### config.mk
export PLATFORM = asap7
export DESIGN_NAME = instruction_decode_stage
export DESIGN_NICKNAME = d
export VERILOG_FILES = /design/src/rtl/instruction_decode_stage.sv
export SDC_FILE = /design/constraint.sdc
export NUM_CORES = 1
export LEC_CHECK = 0
export BUFFER_PORTS_ARGS = -buffer_cell BUFx4_ASAP7_75t_R
export CORE_AREA = 1 1 12.4 23.8
export CORNER = BC
export DETAILED_ROUTE_END_ITERATION = 7
export DIE_AREA = 0 0 13.4 24.8
export PLACE_DENSITY = 0.82
export SETUP_SLACK_MARGIN = 30.0
export SYNTH_ARGS = -nofsm -noshare
export SYNTH_HDL_FRONTEND = slang
export SYNTH_SLANG_ARGS = --single-unit
### constraint.sdc
# times in ps, capacitances in fF
create_clock -name clk -period 555 [get_ports clk]
set_clock_uncertainty 20 [all_clocks]
set_input_delay 27.75 -clock clk [delete_from_list [all_inputs] [get_ports clk]]
set_output_delay 27.75 -clock clk [all_outputs]
set_load 2 [all_outputs]
### src/rtl/instruction_decode_stage.sv
// RV32I(+M) instruction decode stage with a 2-entry skid buffer.
// Ports: clk/rst, flush, in_* valid/ready word input, out_* decoded record, invalid_count.
module instruction_decode_stage #(
  parameter int ADDR_WIDTH  = 32,
  parameter int ENABLE_M    = 0,
  parameter int COUNT_WIDTH = 8
) (
  input  logic                   clk,
  input  logic                   rst,
  input  logic                   flush,
  input  logic                   in_valid,
  output logic                   in_ready,
  input  logic [31:0]            in_instruction,
  input  logic [ADDR_WIDTH-1:0]  in_pc,
  output logic                   out_valid,
  input  logic                   out_ready,
  output logic [ADDR_WIDTH-1:0]  out_pc,
  output logic [4:0]             out_rd,
  output logic [4:0]             out_rs1,
  output logic [4:0]             out_rs2,
  output logic [2:0]             out_funct3,
  output logic [6:0]             out_funct7,
  output logic [31:0]            out_immediate,
  output logic [3:0]             out_class,
  output logic                   out_invalid,
  output logic [COUNT_WIDTH-1:0] invalid_count
);

  localparam logic [3:0] CL_NONE   = 4'd0;
  localparam logic [3:0] CL_LUI    = 4'd1;
  localparam logic [3:0] CL_AUIPC  = 4'd2;
  localparam logic [3:0] CL_JAL    = 4'd3;
  localparam logic [3:0] CL_JALR   = 4'd4;
  localparam logic [3:0] CL_BRANCH = 4'd5;
  localparam logic [3:0] CL_LOAD   = 4'd6;
  localparam logic [3:0] CL_STORE  = 4'd7;
  localparam logic [3:0] CL_ALUIMM = 4'd8;
  localparam logic [3:0] CL_ALU    = 4'd9;
  localparam logic [3:0] CL_FENCE  = 4'd10;
  localparam logic [3:0] CL_CSR    = 4'd11;
  localparam logic [3:0] CL_ECALL  = 4'd12;
  localparam logic [3:0] CL_EBREAK = 4'd13;
  localparam logic [3:0] CL_MRET   = 4'd14;
  localparam logic [3:0] CL_MULDIV = 4'd15;

  typedef struct packed {
    logic [ADDR_WIDTH-1:0] pc;
    logic [4:0]            rd;
    logic [4:0]            rs1;
    logic [4:0]            rs2;
    logic [2:0]            funct3;
    logic [6:0]            funct7;
    logic [31:0]           imm;
    logic [3:0]            cls;
    logic                  invalid;
  } rec_t;

  rec_t dec;
  rec_t outReg;
  rec_t skidReg;
  logic outValid;
  logic skidValid;
  logic accept;
  logic [COUNT_WIDTH-1:0] invCount;

  logic [31:0] ins;
  logic [6:0]  op;
  logic [2:0]  f3;
  logic [6:0]  f7;
  logic [24:0] sysField;
  logic [3:0]  cls;
  logic [31:0] imm;
  logic        isI;

  assign ins      = in_instruction;
  assign op       = ins[6:0];
  assign f3       = ins[14:12];
  assign f7       = ins[31:25];
  assign sysField = ins[31:7];

  always_comb begin
    cls = CL_NONE;
    if (ins[1:0] == 2'b11) begin
      case (op)
        7'b0110111: cls = CL_LUI;
        7'b0010111: cls = CL_AUIPC;
        7'b1101111: cls = CL_JAL;
        7'b1100111: if (f3 == 3'b000) cls = CL_JALR;
        7'b1100011: begin
          if (f3 != 3'b010 && f3 != 3'b011) cls = CL_BRANCH;
        end
        7'b0000011: begin
          if (f3 != 3'b011 && f3 != 3'b110 && f3 != 3'b111)
            cls = CL_LOAD;
        end
        7'b0100011: if (f3 <= 3'b010) cls = CL_STORE;
        7'b0010011: begin
          // shifts carry funct7 in the immediate field
          if (f3 == 3'b001) begin
            if (f7 == 7'b0000000) cls = CL_ALUIMM;
          end else if (f3 == 3'b101) begin
            if (f7 == 7'b0000000 || f7 == 7'b0100000)
              cls = CL_ALUIMM;
          end else begin
            cls = CL_ALUIMM;
          end
        end
        7'b0110011: begin
          if (f7 == 7'b0000000)
            cls = CL_ALU;
          else if (f7 == 7'b0100000 &&
                   (f3 == 3'b000 || f3 == 3'b101))
            cls = CL_ALU;
          else if (f7 == 7'b0000001 && ENABLE_M != 0)
            cls = CL_MULDIV;
        end
        7'b0001111: if (f3 == 3'b000) cls = CL_FENCE;
        7'b1110011: begin
          if (f3 != 3'b000 && f3 != 3'b100)
            cls = CL_CSR;
          else if (f3 == 3'b000) begin
            if (sysField == 25'h0000000) cls = CL_ECALL;
            else if (sysField == 25'h0002000) cls = CL_EBREAK;
            else if (sysField == 25'h0604000) cls = CL_MRET;
          end
        end
        default: cls = CL_NONE;
      endcase
    end
  end

  assign isI = (cls == CL_JALR) || (cls == CL_LOAD) ||
               (cls == CL_ALUIMM);

  always_comb begin
    imm = '0;
    unique case (1'b1)
      isI:
        imm = {{20{ins[31]}}, ins[31:20]};
      cls == CL_STORE:
        imm = {{20{ins[31]}}, ins[31:25], ins[11:7]};
      cls == CL_BRANCH:
        imm = {{19{ins[31]}}, ins[31], ins[7],
               ins[30:25], ins[11:8], 1'b0};
      cls == CL_LUI, cls == CL_AUIPC:
        imm = {ins[31:12], 12'b0};
      cls == CL_JAL:
        imm = {{11{ins[31]}}, ins[31], ins[19:12],
               ins[20], ins[30:21], 1'b0};
      cls == CL_CSR:
        imm = {27'b0, ins[19:15]};
      default:
        imm = '0;
    endcase
  end

  always_comb begin
    dec         = '0;
    dec.pc      = in_pc;
    dec.rd      = ins[11:7];
    dec.rs1     = ins[19:15];
    dec.rs2     = ins[24:20];
    dec.funct3  = f3;
    dec.funct7  = f7;
    dec.imm     = imm;
    dec.cls     = cls;
    dec.invalid = (cls == CL_NONE);
  end

  assign in_ready = !skidValid;
  assign accept   = in_valid && !skidValid && !flush;

  always_ff @(posedge clk or posedge rst) begin
    if (rst) begin
      outValid  <= 1'b0;
      skidValid <= 1'b0;
      outReg    <= '0;
      skidReg   <= '0;
    end else if (flush) begin
      outValid  <= 1'b0;
      skidValid <= 1'b0;
    end else if (!outValid || out_ready) begin
      if (skidValid) begin
        outReg    <= skidReg;
        outValid  <= 1'b1;
        skidValid <= 1'b0;
        skidReg   <= '0;
      end else if (accept) begin
        outReg   <= dec;
        outValid <= 1'b1;
      end else begin
        outValid <= 1'b0;
      end
    end else if (accept) begin
      skidReg   <= dec;
      skidValid <= 1'b1;
    end
  end

  always_ff @(posedge clk or posedge rst) begin
    if (rst) begin
      invCount <= '0;
    end else if (outValid && out_ready && outReg.invalid &&
                 invCount != {COUNT_WIDTH{1'b1}}) begin
      invCount <= invCount + COUNT_WIDTH'(1);
    end
  end

  assign out_valid     = outValid;
  assign out_pc        = outReg.pc;
  assign out_rd        = outReg.rd;
  assign out_rs1       = outReg.rs1;
  assign out_rs2       = outReg.rs2;
  assign out_funct3    = outReg.funct3;
  assign out_funct7    = outReg.funct7;
  assign out_immediate = outReg.imm;
  assign out_class     = outReg.cls;
  assign out_invalid   = outReg.invalid;
  assign invalid_count = invCount;

endmodule

==> results of run 1 <==
worst max-delay path, stage by stage, from the launching register on:
cell and delay [ps]:
DFFASRHQNx1 46, BUFx6f 36, NAND2x1 30, OR3x1 20, AO21x1 97, AO22x1 31, BUFx2 15
through the flow:
stage,cells,instance area [µm²],hold WS (ps),utilization (%),setup slack (ps)
final,1649,193,2.49,75.0,211
after detailed placement,1425,172,17.6,66.8,219
after global placement,1423,171,17.5,66.6,221
after floorplan,1148,154,9.34,-,133
after global routing,1649,193,0.952,75.0,206
after CTS,1646,193,0.0301,74.9,213
Yosys cell counts, types with 16 or more instances:
cell,number,share of area (%)
INVx1,199,6.0
AND3x1,26,1.6
OAI22x1,42,4.2
NAND2x1,55,3.3
AO22x1,56,5.0
BUFx2,58,2.9
OR2x2,16,0.96
AO221x1,24,2.4
OA211x2,58,4.6
AOI21x1,82,6.6
DFFASRHQNx1,198,52
report_power, final:
| group | total (mW) | switching, mW | internal [mW] |
|---|---|---|---|
| logic | 0.417 | 0.189 | 0.227 |
| registers | 0.636 | 0.0744 | 0.561 |
| clock network | 0.554 | 0.223 | 0.331 |
| total | 1.61 | 0.487 | 1.12 |
worst max-delay path by stage:
| stage | to | from |
|---|---|---|
| after detailed placement | skidReg[7] | skidValid |
| final | skidReg[67] | skidValid |
| after global routing | skidReg[67] | skidValid |
| after floorplan | invalid_count[0] | rst |
| after CTS | skidReg[61] | skidValid |
| after global placement | skidReg[7] | skidValid |
kinds of logic after synthesis:
kind of cell	synth area share, %
buffers and inverters	10.5
xor gates and xnor gates	0.661
DFF	51.5
other	0.0300
and+or+nand+nor	10.0
AOI/OAI and AO/OA	27.2
repair_timing:
action,CTS,global route
setup buffers,0,0
setup endpoints to repair,0,0
endpoints found under the hold margin,230,3
hold buffers,189,3
metal layers:
metal | wire length, µm | GRT usage (%) | vias to the layer above
M1 | - | - | 4072
M4 | 445 | 3.51 | 120
M7 | 0 | 0 | -
M3 | 1860 | 27.6 | 1034
M5 | 115 | 3.44 | 2
M6 | 0 | 0 | 0
M2 | 1080 | 28.9 | 6266
flip-flops by register name (all words and copies together), names as in the netlist:
register / count
out_pc: 32
skidReg: 94
out_invalid: 1
out_rd: 5
out_class: 4
out_funct3: 3
out_valid: 1
out_immediate: 32
invalid_count: 8
out_funct7: 7
out_rs2: 5
out_rs1: 5
skidValid: 1
layout make-up:
class                   instances  area (µm²)
multi-input cells             479        55.3
inverters                     200        8.79
repair buffers                374        33.0
flip-flops and latches        198        75.1
clock inverters                10       0.802
fillers                      1147        64.4
tie cells                     198        8.66
clock buffers                  22        6.25
well taps                     168        4.90
==> qor.yml, run 1 <==
run_status:
  status: "complete, no violations"
sta:
  finalSetupViolations: 0
  hold_viol: 0
  fin_crit_sh_pct: 62.0
  rsz0062_at_grt: "false"
  fin_crit_ps: 344
  fmax_mhz: 2910
  slew_viol_final: 0
  setup_tns_ps: 0
  max_slew.worst_pin.slew_ps: 267
  slew_headroom_pct: 16.5
logic_synthesis:
  ys_types: 42
  synthCells: 951
  synth_ff_type: "DFFASRHQNx1"
  async_reset_ff_share_pct: 100
  synth.avg_cell_area_um2: 0.153
  ys_ff_latch: 198
  synth_area_um2: 146
  synth_seq_area_share_pct: 51.5
  yosys_warnings: 1
critical_path:
  critical_path_peak_fanout: 114
  cp-start-kind: "flop"
  reg2regPathDepth: 6
  end_kind: "flop"
  cp.required_ps: 580
  crit_type: "reg2reg"
  timing.rr.end: "skidReg[67]"
  rrSetupSlack_ps: 211
  worst_r2r_startpoint: "skidValid"
  cp_data_arrival_time_ps: 369
cts:
  cts.sinks: 198
  cts_made_buffers: 17
  cts_tree: "done"
  insertion_delay_ps: 62
  cts_resized: 0
  cts_root_buffer: "BUFx8"
  clk_pin_slew_ps: 11
  clock_tree.buffer_depth: 2
  htree_num_levels: 4
routing:
  viasPerCell: 6.97
  totalWireLength_um: 3490
  wl_per_cell_um: 2.12
  ant_nets: 0
  drt_iter0_markers: 326
  first_pass_iters: 4
  vias: 11500
  drc: 0
hold_path:
  hold_depth: 4
  hold_end: "out_immediate[10]"
  hold_path.class: "in2reg"
  hp-start: "in_instruction[30]"
placement:
  place_hpwl_um: 2270
  io_buffers: 172
  gp_congestion: 0.557
power_and_ir_drop:
  p_per_area_mw_per_mm2: 8330
  p_leak_nw: 92.3
  vdd_drop_max_v: 0.00327
  p_total_mw: 1.61
finish:
  layout_common_cells: "INVx1, DFFASRHQNx1, TIEHIx1"
  drive_gt1_share_pct: 35.5
  final_nets: 1537
  antennaDiodeCount: 0
  area_delta_synth_final_pct: 32.4
run:
  maxCapViolCount: 0
die:
  pin_count: 173
  design.die.area_um2: 332
  initial_core_util_pct: 56.6
  die_h_um: 24.8
  fp.dieW_um: 13.4
  rows: 84
  core_um2: 257
global_route:
  grt_max_degree: 115
  grt_usage_pct: 13.0
  grt-ovfl-total: 0
  first_global_vias: 10500
  grt_pass1_wl_um: 5510
No activity file was read; power rests on OpenSTA's default activity.
==> run 2, diff against run 1 <==
==> constraint.sdc (replaced) <==
# times in ps, capacitances in fF
create_clock -name clk -period 335 [get_ports clk]
set_clock_uncertainty 20 [all_clocks]
set_input_delay 16.75 -clock clk [delete_from_list [all_inputs] [get_ports clk]]
set_output_delay 16.75 -clock clk [all_outputs]
set_load 2 [all_outputs]
==> qor.yml, run 2 (synthesis gave the netlist of run 1 again) <==
global_route:
  first_global_vias: 11200  # +6.3%
  grt_pass1_wl_um: 5920  # +7.4%
  grt_max_degree: 76  # -34%
  grt-ovfl-total: 0  # unchanged
  grt_usage_pct: 14.0  # +1.1 points
power_and_ir_drop:
  p_total_mw: 2.73  # +70%
  power.switching_uw: 826  # +70%
  p_clk_share_pct: 34.9  # +0.4 points
  p_comb_share_pct: 26.4  # +0.5 points
  p_per_area_mw_per_mm2: 13700  # +65%
  p_leak_nw: 96.6  # +4.7%
  p_int_mw: 1.90  # +70%
  pwr-share-seq_pct: 38.7  # -0.9 points
  vdd_drop_max_v: 0.00694  # +110%
  swShare_pct: 30.3  # -0.066 points
placement:
  gp_congestion: 0.546  # -1.9%
  placed_area_um2: 172  # +0.37%
  placedCellCount: 1432  # +0.49%
  place_hpwl_um: 2320  # +2.2%
  io_buffers: 172  # unchanged
  post-place-ws_ps: 79.0  # -139 ps
critical_path:
  timing.rr.end: "out_rs1[2]"
  cp-start-kind: "flop"
  crit_chain: "INVx1 > OAI21x1 > NOR2x2 > BUFx3 > OA211x2 > AOI21x1"
  end_kind: "flop"
  max_stage_delay_ps: 57  # -40 ps
  cp.required_ps: 360  # -219 ps
  cp.buffers_inverters: 2  # unchanged
  reg2regPathDepth: 6  # unchanged
  slowest_stage: "DFFASRHQNx1"
  worst_r2r_startpoint: "skidValid"
  critical_path_peak_fanout: 42  # -63%
  crit_type: "reg2reg"
  crit_family: "compound AO/OA/AOI/OAI gates"
  cp_data_arrival_time_ps: 302  # -67 ps
  rrSetupSlack_ps: 58  # -152 ps
finish:
  area_delta_synth_final_pct: 36.4
  multi_input_area_um2: 55.3  # unchanged
  final_cell_area_um2: 199  # +3.0%
  seq_area_um2: 75.1  # unchanged
  mostFrequentLayoutCell: "BUFx2"
  largest_register: "skidReg"
  fin_cells: 1721  # +4.4%
  drive_gt1_share_pct: 38.5  # +3.0 points
  layout_common_cells: "BUFx2, INVx1, DFFASRHQNx1, TIEHIx1, BUFx4"
  largest_register_ffs: 94  # unchanged
  post-route-util_pct: 77.3  # +2.3 points
  final_nets: 1609  # +4.7%
  fillers: 1014  # -12%
  antennaDiodeCount: 0  # unchanged
cts:
  clock_tree.buffer_depth: 2  # unchanged
  htree_num_levels: 4  # unchanged
  insertion_delay_ps: 60  # -2 ps
  clk_pin_slew_ps: 11  # about the same
  cts.sinks: 198  # unchanged
  cts_made_buffers: 17  # unchanged
  cts_tree: "done"
  cts_root_buffer: "BUFx8"
  cts_resized: 0  # unchanged
sta:
  fmax_mhz: 3620  # +24%
  fin_crit_sh_pct: 82.5  # +21 points
  slew_headroom_pct: 49.0  # +32 points
  hold_viol: 0  # unchanged
  max_slew.worst_pin.slew_ps: 163  # -104 ps
  setup_tns_ps: 0  # unchanged
  slew_viol_final: 0  # unchanged
  rsz0062_at_grt: "false"
  whs_ps: 1.92  # -0.571 ps
  finalSetupViolations: 0  # unchanged
  layout_setup_ws_ps: 58.5  # -152 ps
  fin_crit_ps: 277  # -67.7 ps
die:
  rows: 84  # unchanged
  initial_core_util_pct: 56.6  # unchanged
  fp.dieW_um: 13.4  # unchanged
  design.die.area_um2: 332  # unchanged
  die_h_um: 24.8  # unchanged
  core_um2: 257  # unchanged
  pin_count: 173  # unchanged
hold_path:
  hold_depth: 6  # +2
  hold_path.class: "in2reg"
  hp-start: "in_pc[7]"
  hold_end: "skidReg[69]"
routing:
  viasPerCell: 7.03  # +0.93%
  ant_nets: 0  # unchanged
  drt_iter0_markers: 366  # +12%
  drc: 0  # unchanged
  wl_per_cell_um: 2.22  # +4.8%
  first_pass_iters: 5  # +1
  totalWireLength_um: 3820  # +9.4%
  vias: 12100  # +5.3%
run_status:
  status: "complete, no violations"
run:
  maxCapViolCount: 0  # unchanged
run 2: cell count changes in the layout (fill, tap and decap cells not counted), moves of 2 or more:
cell	change
BUFx2	+65
BUFx3	+2
BUFx6f	+7
INVx3	-5
INVx4	+3
run 2: power groups by stage:
stage	Clock [mW]	Sequential [mW]	Combinational [mW]
floorplan	0	1.05	0.382
global placement	0	1.06	0.598
detailed placement	0	1.07	0.605
CTS	0.955	1.05	0.711
global route	0.982	1.06	0.748
finish	0.953	1.06	0.720
run 2: layout make-up:
| type | count | area share (%) |
|---|---|---|
| clock buffers | 24 | 3.35 |
| clock inverters | 8 | 0.455 |
| inverters | 200 | 4.43 |
| multi-input cells | 479 | 27.9 |
| flip-flops and latches | 198 | 37.8 |
| well taps | 168 | 2.47 |
| tie cells | 198 | 4.36 |
| repair buffers | 446 | 19.3 |
run 2: worst min-delay path, delay by kind of cell:
family	cells	cell delay (ps)
buffers and inverters	5	66
AOI/OAI and AO/OA	1	15
run 2: worst max path at each step:
stage / start / depth (start not counted) / end / slack, ps
3_3_place_gp: skidValid / 6 / out_pc[2] / 82
5_1_grt: skidValid / 6 / out_rs1[2] / 57
6_report: skidValid / 6 / out_rs1[2] / 58
2_1_floorplan: invalid_count[4] / 7 / invalid_count[6] / 93
4_1_cts: out_valid / 5 / skidReg[66] / 74
3_5_place_dp: skidValid / 6 / out_pc[30] / 79
run 2: routing by layer:
metal	routed length, µm	track usage, %
M2	1130	29.7
M3	2090	31.1
M4	473	3.58
M5	131	4.00
M6	0	0
M7	0	0
run 2: timing repair:
| item | CTS | global route |
|---|---|---|
| endpoints found under the hold margin | 255 | 1 |
| setup buffers | 0 | 0 |
| hold buffers | 256 | 1 |
==> run 3, diff against run 2 <==
--- a/config.mk
+++ b/config.mk
@@ -5,11 +5,12 @@
 export SDC_FILE = /design/constraint.sdc
 export NUM_CORES = 1
 export LEC_CHECK = 0
+export ABC_AREA = 1
 export BUFFER_PORTS_ARGS = -buffer_cell BUFx4_ASAP7_75t_R
-export CORE_AREA = 1 1 12.4 23.8
+export CORE_AREA = 1 1 12.8 24.6
 export CORNER = BC
 export DETAILED_ROUTE_END_ITERATION = 7
-export DIE_AREA = 0 0 13.4 24.8
+export DIE_AREA = 0 0 13.8 25.6
 export PLACE_DENSITY = 0.82
 export SETUP_SLACK_MARGIN = 30.0
 export SYNTH_ARGS = -nofsm -noshare
==> constraint.sdc (replaced) <==
# times in ps, capacitances in fF
create_clock -name clk -period 270 [get_ports clk]
set_clock_uncertainty 20 [all_clocks]
set_input_delay 13.5 -clock clk [delete_from_list [all_inputs] [get_ports clk]]
set_output_delay 13.5 -clock clk [all_outputs]
set_load 2 [all_outputs]
==> qor.yml, run 3 <==
run_status:
  status: "complete, no violations"
finish:
  final_nets: 1845  # +15%
  drive_gt1_share_pct: 32.9  # -5.6 points
  layout_common_cells: "BUFx2, DFFASRHQNx1, TIEHIx1"
  area_delta_synth_final_pct: 36.1
  fillers: 1305  # +29%
  largest_register_ffs: 94  # unchanged
  final_cell_area_um2: 213  # +7.3%
  largest_register: "skidReg"
  mostFrequentLayoutCell: "BUFx2"
  antennaDiodeCount: 0  # unchanged
global_route:
  grt_usage_pct: 13.4  # -0.59 points
  grt-ovfl-total: 0  # unchanged
  grt_pass1_wl_um: 6120  # +3.4%
  grt_max_degree: 78  # +2.6%
  first_global_vias: 12100  # +7.8%
sta:
  whs_ps: 2.76  # +0.837 ps
  fin_crit_sh_pct: 86.3  # +3.7 points
  slew_viol_final: 0  # unchanged
  fmax_mhz: 4290  # +19%
  hold_viol: 0  # unchanged
  finalSetupViolations: 0  # unchanged
  rsz0062_at_grt: "true"
  max_slew.worst_pin.slew_ps: 201  # +37.4 ps
  fin_crit_ps: 233  # -43.6 ps
  slew_headroom_pct: 37.3  # -12 points
  setup_tns_ps: 0  # unchanged
logic_synthesis:
  synth.most_common_cell: "DFFASRHQNx1"
  synthTopCellsByArea: "DFFASRHQNx1, NOR2x1, AO21x1, NAND2x1, INVx1"
  ys_ff_latch: 198  # unchanged
  synth_area_um2: 157  # +7.5%
  synth_seq_area_share_pct: 47.9  # -3.6 points
  yosys_warnings: 1  # unchanged
  synth_ff_type: "DFFASRHQNx1"
  ys_types: 32  # -24%
  synth_top_area_share_pct: 47.9  # -3.6 points
  synth.avg_cell_area_um2: 0.137  # -11%
  synth.cells.most_frequent: "DFFASRHQNx1, INVx1, NOR2x1"
  synth_area_leader_cell: "DFFASRHQNx1"
  synthCells: 1143  # +20%
  async_reset_ff_share_pct: 100  # unchanged
cts:
  cts_made_buffers: 17  # unchanged
  clk_pin_slew_ps: 16  # +4 ps
  clock_tree.buffer_depth: 2  # unchanged
  insertion_delay_ps: 65  # +5 ps
  htree_num_levels: 4  # unchanged
  cts_tree: "done"
  cts_root_buffer: "BUFx8"
  cts.sinks: 198  # unchanged
die:
  pin_count: 173  # unchanged
  rows: 87  # +3.6%
  initial_core_util_pct: 56.6  # about the same
  core_um2: 277  # +7.5%
  fp.dieW_um: 13.8  # +3.0%
  die_h_um: 25.6  # +3.2%
  design.die.area_um2: 353  # +6.3%
power_and_ir_drop:
  p_leak_nw: 103  # +6.3%
  vdd_drop_max_v: 0.00756  # +8.9%
  p_per_area_mw_per_mm2: 15800  # +15%
  p_total_mw: 3.37  # +23%
routing:
  viasPerCell: 6.40  # -9.1%
  first_pass_iters: 4  # -1
  drc: 0  # unchanged
  wl_per_cell_um: 1.93  # -13%
  ant_nets: 0  # unchanged
  totalWireLength_um: 3800  # -0.68%
  vias: 12600  # +3.7%
  drt_iter0_markers: 212  # -42%
critical_path:
  crit_type: "reg2reg"
  cp_data_arrival_time_ps: 259  # -43 ps
  end_kind: "flop"
  cp-start-kind: "flop"
  cp.required_ps: 296  # -64 ps
  critical_path_peak_fanout: 5  # -88%
placement:
  gp_congestion: 0.560  # +2.5%
  place_hpwl_um: 2370  # +2.3%
  placed_area_um2: 185  # +7.3%
  io_buffers: 172  # unchanged
run:
  maxCapViolCount: 0  # unchanged
hold_path:
  hold_path.class: "in2reg"
==> run 3: logic make-up (layout without fill, tap and decap cells) <==
kind of cell,count (synthesis),after routing,synth area share [%]
AOI/OAI and AO/OA,325,325,22.0
DFF,198,198,47.9
and+or+nand+nor,344,344,20.1
buffers and inverters,268,716,9.22
xor gates and xnor gates,7,7,0.717
other,1,198,0.0279
==> run 3: worst paths after layout <==
kind                                          from                end  slack [ps]  depth (start not counted)
worst max-delay path              invalid_count[0]   invalid_count[6]          37                         10
worst min-delay path            in_instruction[25]  out_immediate[25]           3                          8
worst max register to register    invalid_count[0]   invalid_count[6]          37                         10
worst min register to register          skidReg[5]         skidReg[5]          18                          1
max in group asynchronous                      rst         out_pc[31]         137                          7
min in group asynchronous                      rst         out_pc[20]          13                          7
==> run 3: worst max-delay path: stages, from the launching register on <==
cell	delay, ps
DFFASRHQNx1	42
INVx2	13
NAND2x1	9
NOR2x1	12
NAND2x1	12
NOR2x1	12
AND3x1	24
AOI21x1	18
NAND2x1	17
NOR2x1	11
XOR2x2	25
==> run 3: per-stage QoR <==
stage	utilization (%)	std cells	worst slack, ps
after floorplan	-	1340	43.5
after global placement	66.9	1643	26.5
after detailed placement	66.9	1643	24.0
after CTS	77.0	1960	31.5
after global routing	77.1	1962	29.2
final	77.1	1962	37.0
==> run 3: timing repair <==
action,CTS,global route
setup buffers,0,2
setup endpoints to repair,0,4
endpoints found under the hold margin,291,0
hold buffers,286,0
gates resized for setup,0,3
==> run 3: layer usage <==
layer | share of wire [%] | wire (µm) | track usage [%]
M5 | 2.7 | 101 | 3.16
M3 | 56 | 2130 | 31.2
M7 | 0 | 0 | 0
M2 | 31 | 1180 | 27.7
M6 | 0 | 0 | 0
M4 | 10 | 385 | 3.09
==> run 3: area by class of cell <==
class / count / area [µm²] / share of cell area, %
Clock buffer: 22 / 6.25 / 2.93
Tie cell: 198 / 8.66 / 4.06
Tap cell: 174 / 5.07 / 2.38
Multi-Input combinational cell: 676 / 67.1 / 31.5
Sequential cell: 198 / 75.1 / 35.2
Clock inverter: 9 / 0.787 / 0.369
Inverter: 201 / 8.94 / 4.19
Timing Repair Buffer: 484 / 41.3 / 19.4
==> run 3: power breakdown <==
part	internal, mW	switching, mW
Sequential	1.10	0.149
Clock	0.681	0.467
Combinational	0.531	0.442
Total	2.31	1.06
